$ cat config.mk
export PLATFORM = ihp-sg13g2
export DESIGN_NAME = fpu_addsub_pipe_flat
export DESIGN_NICKNAME = d
export VERILOG_FILES = /design/src/rtl/fpu_addsub_pipe_if.sv /design/src/rtl/fpu_addsub_pipe.sv /design/src/flat_wrapper.sv
export SDC_FILE = /design/constraint.sdc
export NUM_CORES = 1
export LEC_CHECK = 0
export ABC_CLOCK_PERIOD_IN_PS = 2610
export BUFFER_PORTS_ARGS = -buffer_cell sg13g2_buf_1
export CAP_MARGIN = 25
export CORE_ASPECT_RATIO = 1.4
export CORE_MARGIN = 17
export CORE_UTILIZATION = 57
export DETAILED_ROUTE_END_ITERATION = 8
export GPL_TIMING_DRIVEN = 1
export PLACE_DENSITY = 0.79
export SYNTH_ARGS = -nofsm -noshare
export SYNTH_HDL_FRONTEND = slang
export SYNTH_SLANG_ARGS = --single-unit
$ cat constraint.sdc
create_clock -name clock100KHz -period 2.61 [get_ports clock100KHz]
set_clock_uncertainty 0.15 [all_clocks]
set_input_delay 0.3915 -clock clock100KHz [delete_from_list [all_inputs] [get_ports clock100KHz]]
set_output_delay 0.3915 -clock clock100KHz [all_outputs]
set_load 0.005 [all_outputs]
$ cat src/rtl/fpu_addsub_pipe_if.sv
// Operand/result handshake bundle for fpu_addsub_pipe.
// The unit takes the slave side and the operand source takes the master side.
interface fpu_addsub_pipe_if #(
    parameter int EXP_W = 6,
    parameter int MAN_W = 25
);
    localparam int W = 1 + EXP_W + MAN_W;

    logic         in_valid;
    logic         in_ready;
    logic [W-1:0] op_A_in;
    logic [W-1:0] op_B_in;
    logic         op_sub;
    logic         out_valid;
    logic         out_ready;
    logic [W-1:0] data_out;
    logic [3:0]   status_out;

    modport master (
        output in_valid, op_A_in, op_B_in, op_sub, out_ready,
        input  in_ready, out_valid, data_out, status_out
    );

    modport slave (
        input  in_valid, op_A_in, op_B_in, op_sub, out_ready,
        output in_ready, out_valid, data_out, status_out
    );
endinterface

$ cat src/rtl/fpu_addsub_pipe.sv
// Fixed-latency {sign, exp, mantissa} add/subtract with round-to-nearest-even and one-hot status.
// Define FPU_SUB_EN to honour op_sub; without it the unit only adds.
//
// state | meaning
// IDLE  | in_ready high, waiting for operands
// ALIGN | swap so the larger exponent leads, shift the smaller mantissa, detect zero operands
// OPER  | add or subtract aligned magnitudes
// NORM  | carry shift-right or leading-zero shift-left
// ROUND | round-to-nearest-even on G/R/S
// DONE  | first cycle builds result and status, then holds until out_ready
module fpu_addsub_pipe #(
    parameter int EXP_W = 6,
    parameter int MAN_W = 25
) (
    input  logic              clock100KHz,
    input  logic              reset,
    fpu_addsub_pipe_if.slave  bus
);
    localparam int W   = 1 + EXP_W + MAN_W;
    localparam int DW  = MAN_W + 4;
    localparam int EW  = EXP_W + 2;
    localparam int LZW = $clog2(DW + 1);

    localparam logic signed [EW-1:0] EXP_ZERO = '0;
    localparam logic signed [EW-1:0] EXP_ONE  = EW'(1);
    localparam logic signed [EW-1:0] EXP_MAX  = EW'((1 << EXP_W) - 1);

`ifdef FPU_SUB_EN
    localparam logic SUB_EN = 1'b1;
`else
    localparam logic SUB_EN = 1'b0;
`endif

    localparam logic [3:0] ST_EXACT   = 4'b0001;
    localparam logic [3:0] ST_INEXACT = 4'b0010;
    localparam logic [3:0] ST_OVF     = 4'b0100;
    localparam logic [3:0] ST_UNF     = 4'b1000;

    typedef enum logic [2:0] {IDLE, ALIGN, OPER, NORM, ROUND, DONE} state_t;

    state_t                 state_q, state_d;
    logic [W-1:0]           a_q, a_d, b_q, b_d;
    logic                   sub_q, sub_d;
    logic                   in_ready_q, in_ready_d;
    logic                   out_valid_q, out_valid_d;
    logic [W-1:0]           data_q, data_d;
    logic [3:0]             status_q, status_d;
    logic                   byp_q, byp_d;
    logic [W-1:0]           byp_word_q, byp_word_d;
    logic                   sa_q, sa_d, sb_q, sb_d;
    logic [DW-1:0]          ma_q, ma_d, mb_q, mb_d;
    logic                   sign_q, sign_d;
    logic signed [EW-1:0]   exp_q, exp_d;
    logic [DW:0]            mag_q, mag_d;
    logic [MAN_W-1:0]       rm_q, rm_d;
    logic                   inexact_q, inexact_d;
    logic                   zero_q, zero_d;

    logic                   eff_sb;
    logic [EXP_W-1:0]       exp_a, exp_b, exp_big, exp_sml, diff;
    logic [MAN_W-1:0]       man_big, man_sml;
    logic                   s_big, s_sml, swap;
    logic [DW-1:0]          ext, shifted;
    logic [LZW-1:0]         lz;
    logic                   g, r, s, inc;
    logic [MAN_W+1:0]       rsum;

    function automatic logic [LZW-1:0] lzc_f(input logic [DW-1:0] v);
        lzc_f = LZW'(DW);
        for (int i = 0; i < DW; i++) begin
            if (v[i]) lzc_f = LZW'(DW - 1 - i);
        end
    endfunction

    always_comb begin
        state_d     = state_q;
        a_d         = a_q;
        b_d         = b_q;
        sub_d       = sub_q;
        in_ready_d  = in_ready_q;
        out_valid_d = out_valid_q;
        data_d      = data_q;
        status_d    = status_q;
        byp_d       = byp_q;
        byp_word_d  = byp_word_q;
        sa_d        = sa_q;
        sb_d        = sb_q;
        ma_d        = ma_q;
        mb_d        = mb_q;
        sign_d      = sign_q;
        exp_d       = exp_q;
        mag_d       = mag_q;
        rm_d        = rm_q;
        inexact_d   = inexact_q;
        zero_d      = zero_q;

        eff_sb  = b_q[W-1] ^ (sub_q & SUB_EN);
        exp_a   = a_q[W-2:MAN_W];
        exp_b   = b_q[W-2:MAN_W];
        swap    = exp_b > exp_a;
        exp_big = swap ? exp_b : exp_a;
        exp_sml = swap ? exp_a : exp_b;
        man_big = swap ? b_q[MAN_W-1:0] : a_q[MAN_W-1:0];
        man_sml = swap ? a_q[MAN_W-1:0] : b_q[MAN_W-1:0];
        s_big   = swap ? eff_sb : a_q[W-1];
        s_sml   = swap ? a_q[W-1] : eff_sb;
        diff    = exp_big - exp_sml;
        ext     = {1'b1, man_sml, 3'b000};
        shifted = '0;
        lz      = lzc_f(mag_q[DW-1:0]);
        g       = mag_q[2];
        r       = mag_q[1];
        s       = mag_q[0];
        inc     = g & (r | s | mag_q[3]);
        rsum    = {1'b0, mag_q[DW-1:3]} + (MAN_W+2)'(inc);

        case (state_q)
            IDLE: begin
                if (bus.in_valid && in_ready_q) begin
                    a_d        = bus.op_A_in;
                    b_d        = bus.op_B_in;
                    sub_d      = bus.op_sub;
                    in_ready_d = 1'b0;
                    state_d    = ALIGN;
                end
            end
            ALIGN: begin
                // Beyond G/R the smaller operand only contributes a sticky bit
                if (32'(diff) > 32'(MAN_W + 2)) begin
                    shifted[0] = 1'b1;
                end else begin
                    shifted    = ext >> diff;
                    shifted[0] = shifted[0] | (|(ext & ~({DW{1'b1}} << diff)));
                end
                ma_d  = {1'b1, man_big, 3'b000};
                mb_d  = shifted;
                sa_d  = s_big;
                sb_d  = s_sml;
                exp_d = $signed({2'b00, exp_big});
                byp_d = (exp_a == '0) || (exp_b == '0);
                if ((exp_a == '0) && (exp_b == '0)) byp_word_d = '0;
                else if (exp_b == '0)               byp_word_d = a_q;
                else                                byp_word_d = {eff_sb, b_q[W-2:0]};
                state_d = OPER;
            end
            OPER: begin
                if (sa_q == sb_q) begin
                    mag_d  = {1'b0, ma_q} + {1'b0, mb_q};
                    sign_d = sa_q;
                end else if (ma_q >= mb_q) begin
                    mag_d  = {1'b0, ma_q - mb_q};
                    sign_d = sa_q;
                end else begin
                    mag_d  = {1'b0, mb_q - ma_q};
                    sign_d = sb_q;
                end
                state_d = NORM;
            end
            NORM: begin
                zero_d = (mag_q == '0);
                if (mag_q[DW]) begin
                    mag_d = {2'b00, mag_q[DW:2], mag_q[1] | mag_q[0]};
                    exp_d = exp_q + EXP_ONE;
                end else begin
                    mag_d = {1'b0, mag_q[DW-1:0] << lz};
                    exp_d = exp_q - $signed({{(EW-LZW){1'b0}}, lz});
                end
                state_d = ROUND;
            end
            ROUND: begin
                if (rsum[MAN_W+1]) begin
                    rm_d  = rsum[MAN_W:1];
                    exp_d = exp_q + EXP_ONE;
                end else begin
                    rm_d  = rsum[MAN_W-1:0];
                end
                inexact_d = g | r | s;
                state_d   = DONE;
            end
            DONE: begin
                if (!out_valid_q) begin
                    out_valid_d = 1'b1;
                    if (byp_q) begin
                        data_d   = byp_word_q;
                        status_d = ST_EXACT;
                    end else if (zero_q) begin
                        data_d   = '0;
                        status_d = ST_EXACT;
                    end else if (exp_q >= EXP_MAX) begin
                        data_d   = '0;
                        status_d = ST_OVF;
                    end else if (exp_q <= EXP_ZERO) begin
                        data_d   = '0;
                        status_d = ST_UNF;
                    end else begin
                        data_d   = {sign_q, exp_q[EXP_W-1:0], rm_q};
                        status_d = inexact_q ? ST_INEXACT : ST_EXACT;
                    end
                end else if (bus.out_ready) begin
                    out_valid_d = 1'b0;
                    in_ready_d  = 1'b1;
                    state_d     = IDLE;
                end
            end
            default: begin
                state_d     = IDLE;
                in_ready_d  = 1'b1;
                out_valid_d = 1'b0;
            end
        endcase
    end

    always_ff @(posedge clock100KHz or negedge reset) begin
        if (!reset) begin
            state_q     <= IDLE;
            a_q         <= '0;
            b_q         <= '0;
            sub_q       <= 1'b0;
            in_ready_q  <= 1'b1;
            out_valid_q <= 1'b0;
            data_q      <= '0;
            status_q    <= '0;
            byp_q       <= 1'b0;
            byp_word_q  <= '0;
            sa_q        <= 1'b0;
            sb_q        <= 1'b0;
            ma_q        <= '0;
            mb_q        <= '0;
            sign_q      <= 1'b0;
            exp_q       <= '0;
            mag_q       <= '0;
            rm_q        <= '0;
            inexact_q   <= 1'b0;
            zero_q      <= 1'b0;
        end else begin
            state_q     <= state_d;
            a_q         <= a_d;
            b_q         <= b_d;
            sub_q       <= sub_d;
            in_ready_q  <= in_ready_d;
            out_valid_q <= out_valid_d;
            data_q      <= data_d;
            status_q    <= status_d;
            byp_q       <= byp_d;
            byp_word_q  <= byp_word_d;
            sa_q        <= sa_d;
            sb_q        <= sb_d;
            ma_q        <= ma_d;
            mb_q        <= mb_d;
            sign_q      <= sign_d;
            exp_q       <= exp_d;
            mag_q       <= mag_d;
            rm_q        <= rm_d;
            inexact_q   <= inexact_d;
            zero_q      <= zero_d;
        end
    end

    assign bus.in_ready   = in_ready_q;
    assign bus.out_valid  = out_valid_q;
    assign bus.data_out   = data_q;
    assign bus.status_out = status_q;

endmodule
$ cat src/flat_wrapper.sv
// flat-port wrapper written by rule: the top's interface ports become plain ports
module fpu_addsub_pipe_flat 
#(
    parameter int EXP_W = 6,
    parameter int MAN_W = 25
)
  (clock100KHz, reset, bus_in_valid, bus_op_A_in, bus_op_B_in, bus_op_sub, bus_out_ready, bus_in_ready, bus_out_valid, bus_data_out, bus_status_out);
  fpu_addsub_pipe_if #(.EXP_W(EXP_W), .MAN_W(MAN_W)) bus_i ();
  input  logic clock100KHz;
  input  logic reset;
  input wire logic [$bits(bus_i.in_valid)-1:0] bus_in_valid;
  input wire logic [$bits(bus_i.op_A_in)-1:0] bus_op_A_in;
  input wire logic [$bits(bus_i.op_B_in)-1:0] bus_op_B_in;
  input wire logic [$bits(bus_i.op_sub)-1:0] bus_op_sub;
  input wire logic [$bits(bus_i.out_ready)-1:0] bus_out_ready;
  output wire logic [$bits(bus_i.in_ready)-1:0] bus_in_ready;
  output wire logic [$bits(bus_i.out_valid)-1:0] bus_out_valid;
  output wire logic [$bits(bus_i.data_out)-1:0] bus_data_out;
  output wire logic [$bits(bus_i.status_out)-1:0] bus_status_out;
  assign bus_i.in_valid = bus_in_valid;
  assign bus_i.op_A_in = bus_op_A_in;
  assign bus_i.op_B_in = bus_op_B_in;
  assign bus_i.op_sub = bus_op_sub;
  assign bus_i.out_ready = bus_out_ready;
  assign bus_in_ready = bus_i.in_ready;
  assign bus_out_valid = bus_i.out_valid;
  assign bus_data_out = bus_i.data_out;
  assign bus_status_out = bus_i.status_out;
  fpu_addsub_pipe #(.EXP_W(EXP_W), .MAN_W(MAN_W)) u_core (.clock100KHz(clock100KHz), .reset(reset), .bus(bus_i));
endmodule
$ cat ihp-sg13g2_excerpts/config.mk
# Excerpt of ihp-sg13g2/config.mk
# A value set with ?= is a default, which the design's own settings replace.
export DONT_USE_CELLS += \
sg13g2_lgcp_1 \
sg13g2_sighold \
sg13g2_slgcp_1 \
sg13g2_dfrbp_2
export IO_PLACER_V ?= Metal2
export IO_PLACER_H ?= Metal3
export CORE_MARGIN ?= 17.5
export PLACE_DENSITY ?= 0.65
export MIN_ROUTING_LAYER    ?= Metal2
export MAX_ROUTING_LAYER    ?= Metal5
$ cat ihp-sg13g2_excerpts/tech.lef
# Excerpt of ihp-sg13g2/lef/sg13g2_tech.lef
LAYER Metal2
  TYPE ROUTING ;
  DIRECTION VERTICAL ;
  PITCH 0.48 ;
  WIDTH 0.20 ;
END Metal2
LAYER Metal3
  TYPE ROUTING ;
  DIRECTION HORIZONTAL ;
  PITCH 0.42 ;
  WIDTH 0.20 ;
END Metal3
LAYER Metal4
  TYPE ROUTING ;
  DIRECTION VERTICAL ;
  PITCH 0.48 ;
  WIDTH 0.20 ;
END Metal4
LAYER Metal5
  TYPE ROUTING ;
  DIRECTION HORIZONTAL ;
  PITCH 0.42 ;
  WIDTH 0.20 ;
END Metal5
# Excerpt of ihp-sg13g2/lef/sg13g2_stdcell.lef
SITE CoreSite
  CLASS CORE ;
  SIZE 0.48 BY 3.78 ;
END CoreSite
$ cat ihp-sg13g2_excerpts/setRC.tcl
# Excerpt of ihp-sg13g2/setRC.tcl
# kohm/um and pF/um, for estimates until the routed wires are extracted.
set_layer_rc -layer Metal2 -resistance 2.53519E-03 -capacitance 1.69121E-04
set_layer_rc -layer Metal3 -resistance 1.54329E-03 -capacitance 1.82832E-04
set_layer_rc -layer Metal4 -resistance 6.31424E-04 -capacitance 1.66454E-04
set_layer_rc -layer Metal5 -resistance 6.84051E-04 -capacitance 8.57431E-05
set_wire_rc -signal -resistance 2.07259E-03 -capacitance 1.73072E-04
set_wire_rc -clock -resistance 2.48603E-03 -capacitance 1.44812E-04
$ cat ihp-sg13g2_excerpts/cells.lib
/* Excerpt of the cell library that the flow read, with its values unchanged. Cells: for some kinds
   of gate, the type with the most total area after synthesis (run 1). It also covers part of the
   worst setup path after layout (run 1). Delay tables are given for some arcs of that path. Where
   several tables fit an arc's edges, the slowest sets its delay; tables that set no delay on this
   path are left out. Other cells, attributes and tables are omitted. */
/* ihp-sg13g2/lib/sg13g2_stdcell_typ_1p20V_25C.lib */
library (sg13g2_stdcell_typ_1p20V_25C) {
  delay_model : table_lookup;
  capacitive_load_unit (1,pf);
  leakage_power_unit : "1pW";
  time_unit : "1ns";
  voltage_unit : "1V";
  input_threshold_pct_fall : 50;
  input_threshold_pct_rise : 50;
  nom_temperature : 25;
  nom_voltage : 1.2;
  output_threshold_pct_fall : 50;
  output_threshold_pct_rise : 50;
  slew_lower_threshold_pct_fall : 20;
  slew_lower_threshold_pct_rise : 20;
  slew_upper_threshold_pct_fall : 80;
  slew_upper_threshold_pct_rise : 80;
  operating_conditions (sg13g2_stdcell_typ_1p20V_25C) {
    process : 1;
    temperature : 25;
    voltage : 1.2;
  }
  lu_table_template (TIMING_DELAY_7x7ds1) {
    variable_1 : input_net_transition;
    variable_2 : total_output_net_capacitance;
  }
  cell (sg13g2_a21oi_1) {
    area : 9.072;
    cell_leakage_power : 114.477;
    pin (Y) {
      direction : "output";
      function : "!((A1*A2)+B1)";
    }
    pin (A1) {
      direction : "input";
      capacitance : 0.00301392;
    }
    pin (A2) {
      direction : "input";
      capacitance : 0.00304949;
    }
    pin (B1) {
      direction : "input";
      capacitance : 0.00287829;
    }
  }
  cell (sg13g2_a221oi_1) {
    area : 14.5152;
    pin (Y) {
      direction : "output";
      function : "!((A1*A2)+(B1*B2)+C1)";
      timing () {
        related_pin : "C1";
        timing_sense : negative_unate;
        timing_type : combinational;
        when : "(!A1 * !A2 * B1 * !B2)";
        cell_rise (TIMING_DELAY_7x7ds1) {
          index_1 ("0.0186, 0.0966, 0.174, 0.3294, 0.6408, 1.263, 2.5074");
          index_2 ("0.001, 0.0234, 0.039, 0.0648, 0.108, 0.18, 0.3");
          values ( \
            "0.0608354, 0.227885, 0.341697, 0.529318, 0.843513, 1.36626, 2.23792", \
            "0.0892334, 0.26018, 0.37449, 0.563122, 0.87719, 1.40026, 2.27207", \
            "0.109292, 0.292247, 0.406441, 0.594483, 0.909389, 1.43285, 2.30499", \
            "0.137198, 0.353747, 0.473468, 0.66322, 0.977477, 1.50082, 2.3732", \
            "0.175883, 0.451569, 0.591102, 0.796462, 1.11776, 1.64131, 2.51338", \
            "0.228116, 0.588272, 0.763505, 1.01112, 1.37087, 1.91693, 2.78838", \
            "0.29925, 0.771963, 1.00366, 1.3207, 1.76815, 2.39893, 3.33436" \
          );
        }
      }
    }
    pin (A1) {
      direction : "input";
      capacitance : 0.00296655;
    }
    pin (A2) {
      direction : "input";
      capacitance : 0.00300247;
    }
    pin (B1) {
      direction : "input";
      capacitance : 0.00292453;
    }
    pin (B2) {
      direction : "input";
      capacitance : 0.00302059;
    }
    pin (C1) {
      direction : "input";
      capacitance : 0.0028559;
    }
  }
  cell (sg13g2_buf_1) {
    area : 7.2576;
    cell_leakage_power : 110.317;
    pin (X) {
      direction : "output";
      function : "A";
    }
    pin (A) {
      direction : "input";
      capacitance : 0.00226339;
    }
  }
  cell (sg13g2_buf_2) {
    area : 9.072;
    pin (X) {
      direction : "output";
      function : "A";
      timing () {
        related_pin : "A";
        timing_sense : positive_unate;
        timing_type : combinational;
        cell_rise (TIMING_DELAY_7x7ds1) {
          index_1 ("0.0186, 0.0966, 0.174, 0.3294, 0.6408, 1.263, 2.5074");
          index_2 ("0.001, 0.0468, 0.078, 0.1296, 0.216, 0.36, 0.6");
          values ( \
            "0.0560683, 0.126202, 0.169967, 0.241918, 0.362315, 0.562233, 0.895548", \
            "0.0935084, 0.164723, 0.20844, 0.280341, 0.400506, 0.601202, 0.934418", \
            "0.117733, 0.190429, 0.234213, 0.306203, 0.42641, 0.626761, 0.960431", \
            "0.152792, 0.229717, 0.272788, 0.344359, 0.46425, 0.664215, 0.997503", \
            "0.200937, 0.287749, 0.330368, 0.401223, 0.520785, 0.719891, 1.05289", \
            "0.26609, 0.368462, 0.411913, 0.48229, 0.601108, 0.800279, 1.13212", \
            "0.354724, 0.48041, 0.528316, 0.600564, 0.719995, 0.917843, 1.24889" \
          );
        }
      }
    }
    pin (A) {
      direction : "input";
      capacitance : 0.00261926;
    }
  }
  cell (sg13g2_dfrbpq_1) {
    area : 48.9888;
    cell_leakage_power : 510.516;
    pin (Q) {
      direction : "output";
      function : "IQ";
    }
    pin (CLK) {
      direction : "input";
      capacitance : 0.00276968;
    }
    pin (D) {
      direction : "input";
      capacitance : 0.00141962;
    }
    pin (RESET_B) {
      direction : "input";
      capacitance : 0.00508666;
    }
    ff (IQ,IQN) {
      clear : "RESET_B'";
      clocked_on : "CLK";
      next_state : "D";
    }
  }
  cell (sg13g2_mux2_1) {
    area : 18.144;
    cell_leakage_power : 246.339;
    pin (X) {
      direction : "output";
      function : "(!S*A0)+(S*A1)";
    }
    pin (A0) {
      direction : "input";
      capacitance : 0.00278055;
    }
    pin (A1) {
      direction : "input";
      capacitance : 0.00288461;
    }
    pin (S) {
      direction : "input";
      capacitance : 0.00505031;
    }
  }
  cell (sg13g2_nor2_1) {
    area : 7.2576;
    pin (Y) {
      direction : "output";
      function : "!(A+B)";
      timing () {
        related_pin : "A";
        timing_sense : negative_unate;
        timing_type : combinational;
        cell_fall (TIMING_DELAY_7x7ds1) {
          index_1 ("0.0186, 0.0966, 0.174, 0.3294, 0.6408, 1.263, 2.5074");
          index_2 ("0.001, 0.0234, 0.039, 0.0648, 0.108, 0.18, 0.3");
          values ( \
            "0.025147, 0.0766595, 0.111257, 0.168277, 0.263659, 0.422567, 0.687349", \
            "0.0514367, 0.123247, 0.160424, 0.218452, 0.313842, 0.472716, 0.7375", \
            "0.0665129, 0.158645, 0.202051, 0.265063, 0.362905, 0.521918, 0.786488", \
            "0.0866908, 0.21205, 0.267323, 0.343777, 0.45335, 0.618683, 0.883989", \
            "0.113926, 0.290583, 0.365769, 0.466, 0.602317, 0.793894, 1.07699", \
            "0.148626, 0.400171, 0.507214, 0.64446, 0.829718, 1.07396, 1.41199", \
            "0.191444, 0.541828, 0.697173, 0.897456, 1.15292, 1.49153, 1.93182" \
          );
        }
      }
    }
    pin (A) {
      direction : "input";
      capacitance : 0.00304068;
    }
    pin (B) {
      direction : "input";
      capacitance : 0.00291906;
    }
  }
  cell (sg13g2_o21ai_1) {
    area : 9.072;
    cell_leakage_power : 126.64;
    pin (Y) {
      direction : "output";
      function : "!((A1+A2)*B1)";
    }
    pin (A1) {
      direction : "input";
      capacitance : 0.00337155;
    }
    pin (A2) {
      direction : "input";
      capacitance : 0.0033406;
    }
    pin (B1) {
      direction : "input";
      capacitance : 0.00320963;
    }
  }
}
* The excerpt's cells in the synthesized netlist (run 1)
** Instances and area
- dfrbpq_1 :: count 261, area of all instances 12786.1 um2
- mux2_1 :: count 223, area of all instances 4046.1 um2
- o21ai_1 :: count 287, area of all instances 2603.7 um2
- buf_1 :: count 288, area of all instances 2090.2 um2
- a21oi_1 :: count 208, area of all instances 1887.0 um2
- nor2_1 :: count 230, area of all instances 1669.2 um2
- a221oi_1 :: count 80, area of all instances 1161.2 um2
- buf_2 :: count 60, area of all instances 544.3 um2
- other types (27) :: count 1055, area of all instances 10829.7 um2
- total :: count 2692, area of all instances 37617.5 um2

* Slew, load and delay along the final worst setup path (run 1)
Loads are pin plus wire capacitance. Wire resistance can move a delay away from a plain table lookup.
** Launch
- Path kind :: register to register
- Launch clock arrival :: 0.2630 ns
** Arcs
- dfrbpq_1 :: timing arc CLK -> Q, transitions rise -> fall, input wire delay 0.0000 ns, slew at the input 0.0240 ns, fanout 7, load 0.0392 pF, cell delay 0.2461 ns, arrival at the output 0.5091 ns
- nor4_1 :: timing arc C -> Y, transitions fall -> rise, input wire delay 0.0004 ns, slew at the input 0.1250 ns, fanout 3, load 0.0180 pF, cell delay 0.3334 ns, arrival at the output 0.8430 ns
- o21ai_1 :: timing arc B1 -> Y, transitions rise -> fall, input wire delay 0.0002 ns, slew at the input 0.3484 ns, fanout 1, load 0.0094 pF, cell delay 0.1443 ns, arrival at the output 0.9875 ns
- o21ai_1 :: timing arc A2 -> Y, transitions fall -> rise, input wire delay 0.0002 ns, slew at the input 0.1163 ns, fanout 1, load 0.0120 pF, cell delay 0.1754 ns, arrival at the output 1.1630 ns
- buf_8 :: timing arc A -> X, transitions rise -> rise, input wire delay 0.0002 ns, slew at the input 0.1564 ns, fanout 5, load 0.0481 pF, cell delay 0.1312 ns, arrival at the output 1.2944 ns
- buf_2 :: timing arc A -> X, transitions rise -> rise, input wire delay 0.0004 ns, slew at the input 0.0414 ns, fanout 8, load 0.0494 pF, cell delay 0.1406 ns, arrival at the output 1.4354 ns
- mux2_1 :: timing arc S -> X, transitions rise -> fall, input wire delay 0.0002 ns, slew at the input 0.1074 ns, fanout 2, load 0.0133 pF, cell delay 0.2110 ns, arrival at the output 1.6466 ns
- mux2_1 :: timing arc A0 -> X, transitions fall -> fall, input wire delay 0.0002 ns, slew at the input 0.0667 ns, fanout 2, load 0.0097 pF, cell delay 0.1457 ns, arrival at the output 1.7925 ns
- a22oi_1 :: timing arc A2 -> Y, transitions fall -> rise, input wire delay 0.0001 ns, slew at the input 0.0532 ns, fanout 1, load 0.0072 pF, cell delay 0.1112 ns, arrival at the output 1.9038 ns
- nand3_1 :: timing arc C -> Y, transitions rise -> fall, input wire delay 0.0001 ns, slew at the input 0.0990 ns, fanout 1, load 0.0220 pF, cell delay 0.2152 ns, arrival at the output 2.1190 ns
- a221oi_1 :: timing arc C1 -> Y, transitions fall -> rise, input wire delay 0.0008 ns, slew at the input 0.2167 ns, fanout 1, load 0.0072 pF, cell delay 0.1698 ns, arrival at the output 2.2896 ns
- buf_2 :: timing arc A -> X, transitions rise -> rise, input wire delay 0.0001 ns, slew at the input 0.1580 ns, fanout 1, load 0.0157 pF, cell delay 0.1358 ns, arrival at the output 2.4255 ns
- nor2_1 :: timing arc A -> Y, transitions rise -> fall, input wire delay 0.0005 ns, slew at the input 0.0470 ns, fanout 1, load 0.0036 pF, cell delay 0.0414 ns, arrival at the output 2.4675 ns
- a21oi_1 :: timing arc B1 -> Y, transitions fall -> rise, input wire delay 0.0000 ns, slew at the input 0.0314 ns, fanout 1, load 0.0053 pF, cell delay 0.0743 ns, arrival at the output 2.5418 ns
- o21ai_1 :: timing arc B1 -> Y, transitions rise -> fall, input wire delay 0.0001 ns, slew at the input 0.0731 ns, fanout 1, load 0.0019 pF, cell delay 0.0493 ns, arrival at the output 2.5912 ns
** End of the path
- Arrival :: 2.5912 ns
- Required time :: 2.6017 ns
- Setup slack :: 0.0105 ns

==> results.sh, run 1 <==
export IMPL_status="completed"
export IMPL_num_vias=22060
export IMPL_synth_cell_types=35
export IMPL_hold_viol_final=0
export IMPL_grt_pass1_vias=20051
export IMPL_area_growth_pct=11.6
export IMPL_yosys_area_share_simple=0.210
export IMPL_antennaDiodeCount=0
export IMPL_yosys_area_top_type_share=0.340
export IMPL_grt_max_degree=9
export IMPL_place_area_um2=39100
export IMPL_clk_latency_ps=270
export IMPL_period_needed_ps=2600
export IMPL_antenna_found_initial=0
export IMPL_ctsRootBufferMaster="buf_16"
export IMPL_ios=107
export IMPL_worstPathCellList="nor4_1 -> o21ai_1 -> o21ai_1 -> buf_8 -> buf_2 -> mux2_1 -> mux2_1 -> a22oi_1 -> nand3_1 -> a221oi_1 -> buf_2 -> nor2_1 -> a21oi_1 -> o21ai_1"
export IMPL_worst_path_most_repeated_cell="o21ai_1"
export IMPL_dpl_worst_slack_ps=-75.8
export IMPL_avgSynthCellArea_um2=14.0
export IMPL_drt_iter0_drc=2232
export IMPL_drv_cap=0
export IMPL_synth_nets=2761
export IMPL_antenna_left=0
export IMPL_rsz0062_at_grt="true"
export IMPL_critPathCaptureType="register"
export IMPL_cts_clk_slew_worst_paths_ps=30
export IMPL_fin_area_um2=42000
export IMPL_finish_utilization=0.650
export IMPL_yosysWarnings=1
export IMPL_drc_errors=0
export IMPL_slowest_stage="nor4_1"
export IMPL_hp_class="input pin to register"
export IMPL_critPathLaunchType="register"
export IMPL_grt_overflow=0
export IMPL_gp_congestion=0.615
export IMPL_seq_area_frac_synth=0.340
export IMPL_rows=79
export IMPL_cp_required_ps=2600
export IMPL_syn_inst=2692
export IMPL_arrival_ps=2590
export IMPL_synthFlopType="dfrbpq_1"
export IMPL_ys_top_cells_by_area="dfrbpq_1 (34%), mux2_1 (11%), o21ai_1 (6.9%), buf_1 (5.6%), a21oi_1 (5.0%)"
export IMPL_critPathKind="register to register"
export IMPL_slew_limit_headroom=0.806
export IMPL_synth_top_area_cell="dfrbpq_1"
export IMPL_grt_pass1_wl_um=141000
export IMPL_core_area_um2=64600
export IMPL_worst_pin_slew_ps=486
export IMPL_drive_above_1_share=0.0578
export IMPL_synthMuxAreaShare=0.133
export IMPL_fmax_ghz=0.385
export IMPL_setup_viol=0
export IMPL_drv_slew=0
export IMPL_drv_fanout=0
export IMPL_slowest_delay_ps=330
export IMPL_viasPerCell=7.37
export IMPL_avgRoutedWirePerCell_um=31.2
export IMPL_cts_tree="built"
export IMPL_ys_seq_elements=261
export IMPL_setup_slack_ps=10.5
export IMPL_syn_area_um2=37600
export IMPL_htreeDepth=3
export IMPL_die_h_um=338
export IMPL_yosysMostFrequentCell="buf_1"
export IMPL_synthTopCellsByCount="buf_1 (288), o21ai_1 (287), dfrbpq_1 (261)"
export IMPL_die_area_um2=84900
export IMPL_start_util=0.582
export IMPL_fin_nets=3055
export IMPL_dp_hpwl_um=75600
export IMPL_drt_pass1_iterations=5
export IMPL_cts_made_buffers=42
export IMPL_cts_sinks=261
export IMPL_synth_compound_area_share=0.193
export IMPL_synth_xor_area_frac=0.0328
export IMPL_port_buffers=105
export IMPL_tns_ps=0
export IMPL_synth_comb_area_leader="simple AND/OR/NAND/NOR gates"
export IMPL_cts_max_path_buffers=3
export IMPL_die_x_um=251
export IMPL_fin_crit_sh=0.996
export IMPL_nWellTaps=0
export IMPL_crit_buf_inv=3
export IMPL_cp_max_fo=8
export IMPL_wirelength_um=93500
export IMPL_cp_top_family="compound AO/OA/AOI/OAI gates"
export IMPL_grt_usage=0.140
==> sequential cells by signal, indices dropped and copies added, names as in the netlist, 4 cells and up <==
signal,cells
u_core.bus.data_out,32
u_core.ma_q,26
u_core.exp_q,8
u_core.byp_word_q,32
u_core.rm_q,25
u_core.b_q,32
u_core.mb_q,29
u_core.a_q,32
u_core.mag_q,30
u_core.bus.status_out,4
==> final timing paths <==
check	startpoint	to	slack, ps	depth (start not counted)
worst max-delay path	u_core.mag_q[23]	u_core.mag_q[25]	10	14
worst min-delay path	bus_op_B_in[29]	u_core.b_q[29]	130	3
worst max register to register	u_core.mag_q[23]	u_core.mag_q[25]	10	14
worst min register to register	u_core.rm_q[13]	u_core.rm_q[13]	130	2
max in group asynchronous	reset	u_core.mag_q[7]	1250	4
min in group asynchronous	reset	u_core.ma_q[9]	500	2
==> what timing repair did <==
item,4_1_cts,5_1_grt
gates cloned,0,0
pin swaps,6,40
setup buffers,2,46
hold buffers,0,0
endpoints found under the setup margin,3,37
gates resized for setup,4,66
==> stage by stage <==
step | hold WS [ps] | cells
final | 129 | 2992
after global routing | 87.3 | 2992
after CTS | 87.7 | 2947
after detailed placement | 126 | 2895
after global placement | 125 | 2894
after floorplan | 113 | 2692
==> logic make-up after synthesis <==
group	after synthesis
xor+xnor	85
compound gates	718
mux	248
flops	261
buf+inv	453
simple gates	927
==> layout make-up <==
cell class / instances / area, um^2
Fill cell: 3236 / 22600
Multi-Input combinational cell: 1978 / 21500
Sequential cell: 261 / 12800
Timing Repair Buffer: 617 / 4940
Clock buffer: 50 / 2250
Inverter: 86 / 472
==> worst reg2reg max path: cells and delay by family, from the launching register on <==
kind	cells	stage delay, ps
simple gates	3	590
buf+inv	3	410
compound gates	6	720
mux	2	360
flops	1	250
==> routing by layer <==
layer / routed length [um] / track usage / up-vias
Metal1: - / - / 10209
Metal2: 43800 / 0.361 / 10095
Metal3: 34600 / 0.183 / 1703
Metal4: 14700 / 0.0397 / 53
Metal5: 299 / 0 / -
==> layout by cell type, fill, tap and decap left out, types with 2 or more instances in the layout <==
cell,Yosys,layout
and3_1,13,13
nand2b_1,66,63
nand3_1,77,77
nor2b_1,64,60
o21ai_1,287,287
a21oi_1,208,201
nand2_1,253,249
nor4_2,2,6
nand4_1,19,19
nand3b_1,10,10
nor4_1,35,31
nor2_1,230,228
buf_1,288,540
and2_1,44,44
mux4_1,25,25
or4_1,6,6
and4_1,11,11
nand2_2,0,4
nor3_1,47,47
mux2_1,223,222
buf_4,16,16
or2_1,37,37
a21oi_2,1,8
inv_2,0,2
a221oi_1,80,80
xor2_1,34,34
or3_1,11,11
buf_16,2,50
dfrbpq_1,261,248
nor2_2,0,2
xnor2_1,51,51
buf_8,1,15
nor2b_2,0,4
inv_1,86,84
buf_2,60,46
dfrbpq_2,0,13
a22oi_1,109,109
a21o_1,33,32
nand2b_2,0,3
Power of run 1 is not shown: default switching activity piles up to over one toggle a cycle in this logic, so the estimate is an artifact.
==> run 2, diff against run 1 <==
Settings changed: ABC_CLOCK_PERIOD_IN_PS 2610 to 2950, CORE_UTILIZATION 57 to 59, PLACE_DENSITY 0.79 to 0.78.
Clock period 2.61 ns to 2.95 ns, I/O delays scaled along.
==> results.sh, run 2 (synthesis results as in run 1) <==
export IMPL_status="completed"
export IMPL_fin_crit_sh=0.960
export IMPL_avgRoutedWirePerCell_um=32.2
export IMPL_drt_iter0_drc=2278
export IMPL_critPathCaptureType="register"
export IMPL_final_cell_mix="buf_1 (421), o21ai_1 (287), dfrbpq_1 (261)"
export IMPL_drv_cap=0
export IMPL_grt_pass1_vias=19249
export IMPL_die_x_um=247
export IMPL_setup_viol=0
export IMPL_fin_nets=2890
export IMPL_cts_max_path_buffers=3
export IMPL_worst_pin_slew_ps=486
export IMPL_rsz0062_at_grt="false"
export IMPL_hp_class="register to register"
export IMPL_drv_slew=0
export IMPL_critPathLaunchType="register"
export IMPL_gp_congestion=0.599
export IMPL_start_util=0.599
export IMPL_area_growth_pct=7.10
export IMPL_viasPerCell=7.49
export IMPL_drive_above_1_share=0.0318
export IMPL_cp_max_fo=8
export IMPL_cts_clk_slew_worst_paths_ps=30
export IMPL_clk_latency_ps=270
export IMPL_htreeDepth=3
export IMPL_period_needed_ps=2830
export IMPL_grt_max_degree=9
export IMPL_layout_commonest_cell="buf_1"
export IMPL_num_vias=21174
export IMPL_core_area_um2=62800
export IMPL_die_h_um=333
export IMPL_drt_pass1_iterations=5
export IMPL_port_buffers=105
export IMPL_hold_viol_final=0
export IMPL_antenna_left=0
export IMPL_antenna_found_initial=0
export IMPL_grt_overflow=0
export IMPL_rows=78
export IMPL_fmax_ghz=0.353
export IMPL_dp_hpwl_um=73600
export IMPL_cts_tree="built"
export IMPL_antennaDiodeCount=0
export IMPL_ctsRootBufferMaster="buf_16"
export IMPL_critPathKind="register to register"
export IMPL_grt_usage=0.141
export IMPL_cts_sinks=261
export IMPL_ios=107
export IMPL_grt_pass1_wl_um=137000
export IMPL_wirelength_um=91000
export IMPL_cts_hold_buf=0
export IMPL_tns_ps=0
export IMPL_drv_fanout=0
export IMPL_arrival_ps=2820
export IMPL_die_area_um2=82300
export IMPL_cp_required_ps=2930
export IMPL_slew_limit_headroom=0.806
export IMPL_cts_made_buffers=42
export IMPL_drc_errors=0
export IMPL_nWellTaps=0
run 2: cell count changes in the layout (fill, tap and decap cells not counted), moves of 3 or more:
cell / delta
buf_1: -119
buf_2: -21
dfrbpq_1: +13
dfrbpq_2: -13
buf_4: -12
buf_8: -12
a21oi_1: +6
a21oi_2: -6
nor2b_1: +4
nor2b_2: -4
nor4_1: +4
nor4_2: -4
nand2_1: +3
nand2_2: -3
run 2: final timing paths:
path | to | slack [ps] | cells past startpoint | startpoint
max | u_core.mb_q[3] | 120 | 16 | u_core.b_q[28]
min | u_core.rm_q[21] | 130 | 2 | u_core.rm_q[21]
max reg2reg | u_core.mb_q[3] | 120 | 16 | u_core.b_q[28]
min reg2reg | u_core.rm_q[21] | 130 | 2 | u_core.rm_q[21]
max in group asynchronous | u_core.bus.status_out[0] | 1380 | 5 | reset
min in group asynchronous | u_core.ma_q[18] | 540 | 2 | reset
run 2: final cells by class:
cell class	instances	area, um^2
repair buffers	452	3390
clock buffers	50	2250
multi-input cells	1978	21400
flip-flops and latches	261	12800
inverters	86	468
fillers	3162	22500
run 2: timing repair:
| item | CTS | global route |
|---|---|---|
| pin swaps | 0 | 7 |
| endpoints found under the setup margin | 2 | 15 |
| resized for setup | 1 | 9 |
| setup buffers | 0 | 11 |
run 2: worst max-delay path: stages, from the launching register on:
cell and delay, ps:
dfrbpq_1 170, buf_1 150, nand2b_1 110, nand3_1 110, a221oi_1 180, nor2_2 130, mux2_1 190, xor2_1 210
buf_2 160, buf_2 150, buf_1 100, mux2_1 170, mux2_1 170, a22oi_1 160, inv_1 60, a221oi_1 240
a21oi_1 80
run 2: layer usage:
layer	global-route usage	wire (um)	vias up
Metal1	-	-	9875
Metal2	0.369	43300	9690
Metal3	0.185	34100	1577
Metal4	0.0332	13400	32
Metal5	0	202	-
run 2: metrics by stage:
step | instance area [um^2] | utilization | worst slack (ps) | instances | hold slack, ps
floorplan | 37600 | - | 440 | 2692 | 113
detailed placement | 37900 | 0.604 | -29.8 | 2766 | 128
global route | 40300 | 0.641 | 6.10 | 2827 | 143
CTS | 40200 | 0.639 | 28.7 | 2816 | 134
finish | 40300 | 0.641 | 117 | 2827 | 135
global placement | 37900 | 0.604 | 88.9 | 2765 | 122
Power of run 2 is left out for the same reason.
==> run 3, diff against run 2 <==
==> constraint.sdc (replaced) <==
create_clock -name clock100KHz -period 2.95 [get_ports clock100KHz]
set_clock_uncertainty 0.15 [all_clocks]
set_input_delay 0.59 -clock clock100KHz [delete_from_list [all_inputs] [get_ports clock100KHz]]
set_output_delay 0.59 -clock clock100KHz [all_outputs]
set_load 0.005 [all_outputs]
==> results.sh, run 3 (synthesis results as in run 1) <==
export IMPL_status="completed"
export IMPL_finish_utilization=0.639
export IMPL_grt_usage=0.141
export IMPL_arrival_ps=2790
export IMPL_multi_input_comb_area_um2=21400
export IMPL_slew_limit_headroom=0.801
export IMPL_fmax_ghz=0.358
export IMPL_cts_tree="built"
export IMPL_antenna_left=0
export IMPL_period_needed_ps=2800
export IMPL_critPathCaptureType="register"
export IMPL_setup_viol=0
export IMPL_area_growth_pct=6.72
export IMPL_drc_errors=0
export IMPL_wirelength_um=90700
export IMPL_grt_max_degree=9
export IMPL_critPathLaunchType="register"
export IMPL_htreeDepth=3
export IMPL_final_cells=2811
export IMPL_hold_viol_final=0
export IMPL_busiest_layer="Metal2"
export IMPL_ff_latch_area_um2=12800
export IMPL_reg2reg_to="u_core.mag_q[14]"
export IMPL_dp_hpwl_um=73100
export IMPL_final_cell_mix="buf_1 (414), o21ai_1 (287), dfrbpq_1 (261)"
export IMPL_ctsRootBufferMaster="buf_16"
export IMPL_die_x_um=247
export IMPL_start_util=0.599
export IMPL_cts_sinks=261
export IMPL_metal3_usage=0.188
export IMPL_ff2ff_setup_slack_ps=150
export IMPL_core_area_um2=62800
export IMPL_antennaDiodeCount=0
export IMPL_cts_clk_slew_worst_paths_ps=20
export IMPL_drt_pass1_iterations=5
export IMPL_avgRoutedWirePerCell_um=32.3
export IMPL_setup_slack_ps=155
export IMPL_drv_fanout=0
export IMPL_r2r_cells=14
export IMPL_cp_required_ps=2940
export IMPL_globalRoutemetal2Util=0.367
export IMPL_whs_ps=134
export IMPL_drive_above_1_share=0.0285
export IMPL_cts_hold_buf=0
export IMPL_n_fill_cell=3200
export IMPL_cts_made_buffers=42
export IMPL_num_vias=21110
export IMPL_grt_util_metal4=0.0310
export IMPL_dp_cells=2758
export IMPL_port_buffers=105
export IMPL_cp_max_fo=8
export IMPL_hp_class="register to register"
export IMPL_worst_pin_slew_ps=499
export IMPL_clk_latency_ps=270
export IMPL_die_area_um2=82300
export IMPL_fin_crit_sh=0.948
export IMPL_dpl_worst_slack_ps=33.4
export IMPL_drv_cap=0
export IMPL_grt_pass1_vias=19504
export IMPL_r2r_start="u_core.ma_q[7]"
export IMPL_cts_max_path_buffers=3
export IMPL_ios=107
export IMPL_die_h_um=333
export IMPL_layout_commonest_cell="buf_1"
export IMPL_grt_overflow=0
export IMPL_grt_pass1_wl_um=137000
export IMPL_drt_iter0_drc=2253
export IMPL_critPathKind="register to register"
export IMPL_fin_nets=2874
export IMPL_gp_congestion=0.570
export IMPL_viasPerCell=7.51
export IMPL_antenna_found_initial=0
export IMPL_drv_slew=0
export IMPL_critPathLaunch="u_core.ma_q[7]"
export IMPL_nWellTaps=0
export IMPL_cp_endpoint="u_core.mag_q[14]"
export IMPL_rows=78
==> run 3: cell count changes in the layout (fill, tap and decap cells not counted) <==
cell,before,now
a21oi_1,207,208
buf_1,421,414
buf_4,4,3
buf_2,25,17
a21oi_2,2,1
==> run 3: how the worst min path moves through the flow <==
stage | start | endpoint | slack (ps) | cells past startpoint
detailed placement | u_core.rm_q[12] | u_core.rm_q[12] | 130 | 2
floorplan | u_core.rm_q[16] | u_core.rm_q[16] | 110 | 2
CTS | u_core.rm_q[12] | u_core.rm_q[12] | 130 | 2
finish | u_core.rm_q[12] | u_core.rm_q[12] | 130 | 2
global route | u_core.rm_q[12] | u_core.rm_q[12] | 150 | 2
global placement | u_core.rm_q[13] | u_core.rm_q[13] | 120 | 2
==> run 3: routing by layer <==
metal,share of wire,routed length (um),vias to the layer above
Metal5,0.0021,191,-
Metal4,0.15,13200,48
Metal3,0.38,34300,1580
Metal2,0.47,43000,9654
Metal1,-,-,9828
==> run 3: cell type report <==
cell class,instances,area share
clock buffers,50,0.0559
flip-flops and latches,261,0.318
multi-input cells,1978,0.533
inverters,86,0.0117
repair buffers,436,0.0809
==> run 3: per-stage QoR <==
step                TNS (ps)  instance area [um^2]
CTS                        0                 40100
finish                     0                 40100
detailed placement         0                 37900
floorplan                  0                 37600
global placement           0                 37900
global route           -6.34                 40100
==> run 3: worst max-delay path, cell delays in order, from the launching register on <==
cell and delay [ps]:
dfrbpq_1 260, xor2_1 160, or4_1 230, nor4_2 200, nor4_1 100, a21o_1 160
a221oi_1 280, o21ai_1 150, buf_1 160, buf_1 170, a221oi_1 170, a221oi_1 60
a221oi_1 200, xor2_1 150, o21ai_1 70
==> run 3: repair_timing <==
action                                  CTS  global route
pin swaps                                 1             4
resized for setup                         1             6
endpoints found under the setup margin    1            15
setup buffers                             0             3
Power of run 3 is left out for the same reason.
